--- src/rtl/p_hit_feeder.sv ---
// ============================================================================
// Module   : p_hit_feeder
// Brief    : Pairs every ray popped from an upstream FWFT FIFO with every
//            triangle in a small local table. Drives the p_hit input FIFOs.
//            Optional macro P_HIT_FEEDER_STATS_EN adds issue/stall counters.
// Revision : 1.0
// ============================================================================
`default_nettype none

module p_hit_feeder #(
    parameter int D_BITS = 32,
    parameter int Q_BITS = 16,
    parameter int N_TRI  = 8,
    localparam int IDX_W = (N_TRI > 1) ? $clog2(N_TRI) : 1
) (
    input  logic                  clock,
    input  logic                  reset,
    input  logic                  tri_we,
    input  logic                  tri_clear,
    input  logic [3*D_BITS-1:0]   tri_normal_in,
    input  logic [3*D_BITS-1:0]   tri_v0_in,
    output logic                  tri_full,
    output logic                  busy,
    input  logic                  ray_empty,
    output logic                  ray_rd_en,
    input  logic [3*D_BITS-1:0]   ray_origin,
    input  logic [3*D_BITS-1:0]   ray_dir,
    input  logic [3:0]            in_full,
    output logic [3:0]            in_wr_en,
    output logic [3*D_BITS-1:0]   tri_normal,
    output logic [3*D_BITS-1:0]   v0,
    output logic [3*D_BITS-1:0]   origin,
    output logic [3*D_BITS-1:0]   dir,
    output logic [IDX_W-1:0]      tri_idx,
    output logic                  ray_last
`ifdef P_HIT_FEEDER_STATS_EN
    ,
    output logic [31:0]           issue_count,
    output logic [31:0]           stall_count
`endif
);

    // Q_BITS only documents the word format; data passes through untouched.
    localparam int W3    = 3 * D_BITS + 0 * Q_BITS;
    localparam int CNT_W = IDX_W + 1;

    typedef enum logic [0:0] {
        S_IDLE  = 1'b0,
        S_ISSUE = 1'b1
    } state_t;

    state_t             r_state;
    state_t             w_state_nxt;
    logic [CNT_W-1:0]   r_tri_count;
    logic [IDX_W-1:0]   r_idx;
    logic [IDX_W-1:0]   w_idx_nxt;
    logic [W3-1:0]      r_origin;
    logic [W3-1:0]      r_dir;
    logic [W3-1:0]      r_norm_hold;
    logic [W3-1:0]      r_v0_hold;
    logic [W3-1:0]      r_tab_norm [N_TRI];
    logic [W3-1:0]      r_tab_v0   [N_TRI];
    logic               w_issue;
    logic               w_last;
    logic               w_pop;
    logic               w_tri_full;
    logic               w_load;

    assign w_tri_full = (r_tri_count == CNT_W'(N_TRI));
    assign w_last     = ({1'b0, r_idx} == (r_tri_count - CNT_W'(1)));
    assign w_issue    = (r_state == S_ISSUE) && ~|in_full && !reset;
    assign w_load     = (r_state == S_IDLE) && !tri_clear && tri_we && !w_tri_full;

    always_comb begin
        w_state_nxt = r_state;
        w_idx_nxt   = r_idx;
        w_pop       = 1'b0;
        case (r_state)
            S_IDLE: begin
                if (!ray_empty && (r_tri_count != '0)) begin
                    w_pop       = 1'b1;
                    w_idx_nxt   = '0;
                    w_state_nxt = S_ISSUE;
                end
            end
            S_ISSUE: begin
                if (w_issue) begin
                    if (!w_last) begin
                        w_idx_nxt = r_idx + IDX_W'(1);
                    end else if (!ray_empty) begin
                        w_pop     = 1'b1;
                        w_idx_nxt = '0;
                    end else begin
                        w_state_nxt = S_IDLE;
                    end
                end
            end
            default: w_state_nxt = S_IDLE;
        endcase
    end

    always_ff @(posedge clock) begin
        if (reset) begin
            r_state     <= S_IDLE;
            r_idx       <= '0;
            r_tri_count <= '0;
            r_origin    <= '0;
            r_dir       <= '0;
            r_norm_hold <= '0;
            r_v0_hold   <= '0;
        end else begin
            r_state <= w_state_nxt;
            r_idx   <= w_idx_nxt;
            if (w_pop) begin
                r_origin <= ray_origin;
                r_dir    <= ray_dir;
            end
            // Snapshot the presented triangle so outputs hold once IDLE.
            if (r_state == S_ISSUE) begin
                r_norm_hold <= r_tab_norm[r_idx];
                r_v0_hold   <= r_tab_v0[r_idx];
            end
            if (r_state == S_IDLE) begin
                if (tri_clear) begin
                    r_tri_count <= '0;
                end else if (tri_we && !w_tri_full) begin
                    r_tri_count <= r_tri_count + CNT_W'(1);
                end
            end
        end
    end

    always_ff @(posedge clock) begin
        if (!reset && w_load) begin
            r_tab_norm[r_tri_count[IDX_W-1:0]] <= tri_normal_in;
            r_tab_v0[r_tri_count[IDX_W-1:0]]   <= tri_v0_in;
        end
    end

    assign ray_rd_en  = w_pop && !reset;
    assign in_wr_en   = {4{w_issue}};
    assign busy       = (r_state != S_IDLE);
    assign tri_full   = w_tri_full;
    assign origin     = r_origin;
    assign dir        = r_dir;
    assign tri_normal = (r_state == S_ISSUE) ? r_tab_norm[r_idx] : r_norm_hold;
    assign v0         = (r_state == S_ISSUE) ? r_tab_v0[r_idx]   : r_v0_hold;
    assign tri_idx    = r_idx;
    assign ray_last   = (r_state == S_ISSUE) && w_last;

`ifdef P_HIT_FEEDER_STATS_EN
    logic [31:0] r_issue_count;
    logic [31:0] r_stall_count;

    always_ff @(posedge clock) begin
        if (reset) begin
            r_issue_count <= '0;
            r_stall_count <= '0;
        end else begin
            if (w_issue && (r_issue_count != '1)) begin
                r_issue_count <= r_issue_count + 32'd1;
            end
            if ((r_state == S_ISSUE) && |in_full && (r_stall_count != '1)) begin
                r_stall_count <= r_stall_count + 32'd1;
            end
        end
    end

    assign issue_count = r_issue_count;
    assign stall_count = r_stall_count;
`endif

endmodule

`default_nettype wire

--- config.mk ---
export PLATFORM = ihp-sg13g2
export DESIGN_NAME = p_hit_feeder
export DESIGN_NICKNAME = d
export VERILOG_FILES = /design/src/rtl/p_hit_feeder.sv
export SDC_FILE = /design/constraint.sdc
export NUM_CORES = 2
export LEC_CHECK = 0
export ABC_AREA = 0
export CAP_MARGIN = 5
export CORE_ASPECT_RATIO = 0.5
export CORE_MARGIN = 17
export CORE_UTILIZATION = 53
export CTS_CLUSTER_SIZE = 8
export DETAILED_ROUTE_END_ITERATION = 10
export DONT_BUFFER_PORTS = 1
export GPL_TIMING_DRIVEN = 0
export PLACE_DENSITY = 0.8
export SYNTH_ARGS = -nofsm -noshare
export SYNTH_HDL_FRONTEND = slang
export SYNTH_SLANG_ARGS = --single-unit
--- constraint.sdc ---
create_clock -name clock -period 1.4 [get_ports clock]
set_input_delay 0.21 -clock clock [delete_from_list [all_inputs] [get_ports clock]]
set_output_delay 0.21 -clock clock [all_outputs]
set_load 0.05 [all_outputs]
Word-level counts from Yosys, hierarchy flattened --
Memory sizes are Yosys's and may differ from the RTL's. A register that Yosys moved wholly into a read port is not among the register bits. Index checks and enable logic that the tools add are counted.
Word-level totals: memories 2, output and inout port bits 395, memory bits (writable) 1536, word-level logic and storage cells 61, bits in registers 392
Operators by class: mux-type cells 23, add/subtract/negate cells 3, reductions and logical operators 20, equality and inequality tests 5, bitwise operators 1
Memories:
- r_tab_norm | depth 8, width 96, read ports 1, clocked after memory_dff 1, write ports 1, RTL line 61 | logic [W3-1:0] r_tab_norm [N_TRI];
- r_tab_v0 | depth 8, width 96, read ports 1, clocked after memory_dff 1, write ports 1, RTL line 62 | logic [W3-1:0] r_tab_v0 [N_TRI];
Operators with widths (number):
- 96-bit 2-to-1 mux | 2
- 3-bit 2-to-1 mux | 8
- 1-bit logical AND | 10
- 1-bit 2-to-1 mux | 8
- 4-bit 2-to-1 mux | 2
- 3-bit one-hot mux with 2 select lines | 1
- 1-bit logical NOT | 5
- 4-bit by 1-bit adder with 4-bit output, second input constant | 1
- 3-bit by 4-bit equality test with 1-bit output | 1
- 4-bit equality test, second input constant | 1
- 2-bit by 1-bit != test with 1-bit output, second input constant | 2
- 1-bit one-hot mux with 2 select lines | 2
- 4-bit nonzero test | 1
- 4-bit OR reduction | 1
- 4-bit by 1-bit subtractor with 4-bit output, second input constant | 1
- 3-bit by 1-bit adder with 3-bit output, second input constant | 1
- 3-bit != test, second input constant | 1
- 3-bit AND reduction | 1
- 2-bit AND reduction | 1
- 2-bit nonzero test | 1
- 1-bit inverter | 1

Logic depth before layout (Yosys ltp) --
word-level depth 8, mapped depth 12

Worst setup path before layout --
OpenSTA, ideal clock, no wires.
path type reg-to-output, from reg r_idx[0], in the netlist tri_idx[0], to out ray_rd_en, arrival time 1.505 ns, stages on the path, launching flop included 11, path buffers 4, slack -0.315 ns, cells stage by stage dfrbpq_1 > buf_1 > nand2_1 > nor2_1 > a221oi_1 > buf_1 > nor2_2 > a21oi_2 > buf_8 > buf_8 > nor2_1
Between the ends: longest elaborated chain between the ends 5
RTL lines:
- from (decl) | RTL line 55 | logic [IDX_W-1:0] r_idx;
- from (signal assigned) | RTL line 113 | r_idx <= w_idx_nxt;
- 3-bit by 4-bit equality test with 1-bit output | RTL line 70 | assign w_last = ({1'b0, r_idx} == (r_tri_count - CNT_W'(1)));
- 1-bit 2-to-1 mux | RTL line 88 | if (!w_last) begin
- 1-bit 2-to-1 mux | RTL line 87 | if (w_issue) begin
- 1-bit one-hot mux with 2 select lines | RTL line 78 | case (r_state)
- 1-bit logical AND | RTL line 140 | assign ray_rd_en = w_pop && !reset;
- to (decl) | RTL line 25 | output logic ray_rd_en,
No other way between the ends.

Worst setup path after layout --
from reg r_state, in the netlist busy, to mem r_tab_norm[3][54] in the netlist's numbering
Between the ends: longest elaborated chain between the ends 7
RTL lines:
- from (decl) | RTL line 52 | state_t r_state;
- from (signal assigned) | RTL line 112 | r_state <= w_state_nxt;
- 1-bit inverter (no source line)
- 1-bit logical AND (3 in series) | RTL line 72 | assign w_load = (r_state == S_IDLE) && !tri_clear && tri_we && !w_tri_full;
- 1-bit logical AND | RTL line 134 | if (!reset && w_load) begin
- 1-bit 2-to-1 mux | RTL line 134
- 1-bit 2-to-1 mux (implied by the code) | RTL line 135 | r_tab_norm[r_tri_count[IDX_W-1:0]] <= tri_normal_in;
- to (decl) | RTL line 61
No other way between the ends.

==> flow_summary.toml <==
[run_status]
status = "complete, but fails checks"
violations = "negative setup slack"

[power_and_ir_drop]
peakVddDrop_mv = 25.9
power_frac_clock = 0.366
p_sw_frac = 0.163
p_sw_w = 0.0231
seqPwrFrac = 0.569
p_int_w = 0.119
pwr_density_cell_mw_per_mm2 = 681
pwr-share-comb = 0.065
cellLeakagePower_nw = 7740

[placed_design]
place.gp.congestion = 0.520
io_buffers = 0
place_hpwl_mm = 242
dpl_worst_slack_ns = -1.41
place_area_mm2 = 0.176

[floorplanning]
coreArea_mm2 = 0.299
initial_utilization = 0.533
ioPinCount = 788
dieHeight_um = 422
die_width_um = 809
core.rowCount = 102
tap_cells = 0
die_area_mm2 = 0.341

[cts]
cts_tree = "done"
cts.path.max_buffers = 4
cts_root_buffer = "buf_16"
cts_htree_levels = 6
worstSkewPairLatency_ns = 0.42
clkTransAtPathRegs_ns = 0.02
cts_buffers = 315
clock-sinks = 1931

[critical_path]
rrSetupSlack_ns = -0.74
reg2reg_from = "busy"
r2r_end = "r_tab_norm[3][54]"
path_class = "register to register"
crit_fanout = 8
crit_arrival_ns = 2.42
critPathCaptureType = "register"
worstPathRequired_ns = 1.68
r2r_cells = 13
start_kind = "register"

[timing]
slew_violations = 0
drv_fanout = 0
fin_crit_sh = 1.53
max_slew_margin = 0.800
hold_viol = 0
rsz0062_at_grt = "yes"
fmax_mhz = 467
fin_skew_ns = 0.0202
worst_slew_pin_slew_ns = 0.501
hold_slack_ns = 0.145
setup_viol = 2125
min_period_ns = 2.14
tns_ns = -1017.06
timing.final.ws_setup_ns = -0.741

[finish]
final_cell_area_mm2 = 0.208
area_growth_syn_to_layout_pct = 30.5
drive_gt1_frac = 0.130
n_fill_cell = 11200
antenna_cells = 0
nets = 9219
utilization = 0.696

[min_path]
hold_end = "r_tri_count[2]"
hp-class = "primary input to register"
hp-start = "tri_clear"
hold_depth = 4

[route]
detail_route.first_pass.iterations = 5
wl_per_cell_um = 39.5
drtIter0Drc = 3151
via_per_inst = 6.13
via_count = 54200
ant_nets = 0
drc = 0
wl_mm = 349

[logic_synthesis]
syn_inst = 5705
synth_seq_area_share = 0.594
ys_ff_latch = 1931
yosys_warnings = 1
syn_area_mm2 = 0.159
ys_types = 31
syn_avg_cell_area_um2 = 27.9

[run]
cap_viol_max_count = 0

[grt]
grt_max_degree = 9
grt_pass1_wl_mm = 498
grt_pass1_vias = 57800
grt_remaining_overflow = 0
antenna_found_initial = 3
track_usage = 0.126
layout make-up:
cell class / instances / area, um2 / share of cell area
sequential: 1931 / 94600 / 0.455
multi-input combinational: 3150 / 59400 / 0.286
timing repair buffer: 880 / 15700 / 0.0757
clock buffer: 330 / 15000 / 0.0720
tie: 1931 / 14000 / 0.0674
buffer: 609 / 9050 / 0.0435
inverter: 8 / 47.2 / 0.000227
routing by layer:
metal | vias to the layer above | routed length [um] | GRT usage
Metal1 | 26800 | - | -
Metal3 | 1253 | 144000 | 0.191
Metal4 | 30 | 10900 | 0.00568
Metal5 | - | 331 | 0.000117
Metal2 | 26100 | 194000 | 0.320
cell families (layout without fill, tap and decap cells):
kind of cell / after synthesis / after routing / share of synthesized area
muxes: 2497 / 2497 / 0.333
other: 1 / 1931 / 0.0000456
DFF: 1931 / 1931 / 0.594
buffers and inverters: 623 / 1827 / 0.0356
and+or+nand+nor: 627 / 627 / 0.0358
AOI/OAI and AO/OA: 26 / 26 / 0.00167
power groups by stage:
stage | logic [W] | registers [W] | clock network [W]
floorplan | 0.00638 | 0.0806 | 0
global placement | 0.00755 | 0.0809 | 0
detailed placement | 0.00778 | 0.0810 | 0
CTS | 0.00897 | 0.0805 | 0.0516
global route | 0.00989 | 0.0807 | 0.0538
finish | 0.00927 | 0.0805 | 0.0518
synth_stat cells:
master    count  area (um2)
buf_16        8         363
nand2b_1      5        45.4
nor2_2        2        21.8
buf_4        45         653
a22oi_1       2        21.7
mux4_1      384       14600
buf_1       388        2820
buf_2       159        1440
nand3_1       3        27.2
o21ai_1      10        90.7
a21oi_1       8        72.6
tiehi         1        7.26
nand4_1       5        54.4
a221oi_1      2        29.0
inv_1         8        43.5
nand3b_1      1        12.7
nor2b_1     387        3510
mux2_1     2113       38300
buf_8        15         354
and3_1        1        12.7
or2_1         3        27.2
nor4_1        1        10.9
dfrbpq_1   1931       94600
a21oi_2       1        14.5
or3_1         2        25.4
nor3_2        1        16.3
nand2_1       8        58.1
a21o_1        3        38.1
nor3_1        5        45.4
nor2_1        9        65.3
and2_1      194        1760
per-stage QoR:
stage | total power [W] | std cells
2_1_floorplan | 0.0870 | 7635
3_3_place_gp | 0.0885 | 7635
3_5_place_dp | 0.0888 | 7986
4_1_cts | 0.141 | 8832
5_1_grt | 0.144 | 8839
6_report | 0.142 | 8839
worst max path at each step:
stage                   start                end  slack, ns  cells past startpoint
6_report                 busy  r_tab_norm[3][54]      -0.74                     13
5_1_grt        r_tri_count[0]          ray_rd_en      -1.01                     13
4_1_cts            tri_idx[1]          ray_rd_en      -0.89                     12
3_5_place_dp         register      r_v0_hold[51]      -1.41                     10
3_3_place_gp         register       r_v0_hold[2]      -1.07                      8
2_1_floorplan      tri_idx[1]          ray_rd_en      -0.06                     10
timing repair:
| action | in CTS | in global routing |
|---|---|---|
| pin swaps | 61 | 14 |
| gates resized for setup | 893 | 115 |
| hold buffers | 388 | 0 |
| setup buffers | 132 | 32 |
| endpoints found under the setup margin | 2128 | 2128 |
| hold endpoints to repair | 1666 | 0 |
cells in the final DEF, fill, tap and decap left out, types with 6 or more instances in the layout:
cell / synthesis / layout
tiehi: 1 / 1931
dfrbpq_1: 1931 / 1925
a21oi_1: 8 / 7
nor2b_1: 387 / 384
buf_2: 159 / 175
inv_1: 8 / 6
buf_16: 8 / 524
nor2_2: 2 / 8
buf_4: 45 / 57
mux2_2: 0 / 221
dfrbpq_2: 0 / 6
mux2_1: 2113 / 1892
and2_1: 194 / 194
mux4_1: 384 / 384
buf_8: 15 / 143
o21ai_1: 10 / 10
buf_1: 388 / 532
nand2_1: 8 / 7
dlygate4sd3_1: 0 / 388
sequential cells by signal (all words and copies together) (netlist names), named ones only:
| signal | flops |
|---|---|
| busy | 1 |
| dir | 96 |
| origin | 96 |
| r_norm_hold | 96 |
| r_tab_norm | 768 |
| r_tab_v0 | 768 |
| r_tri_count | 4 |
| r_v0_hold | 96 |
| tri_idx | 3 |
worst max-delay path, cell delays in order (launching register included):
cell	delay [ns]
dfrbpq_2	0.28
buf_8	0.13
buf_8	0.07
nor2_2	0.10
nand3_1	0.16
nor2_2	0.15
buf_1	0.10
nand2b_1	0.05
buf_1	0.08
buf_4	0.13
buf_4	0.16
buf_2	0.13
buf_1	0.26
mux2_1	0.21
Note: power is estimated with default switching activity, not from simulation.
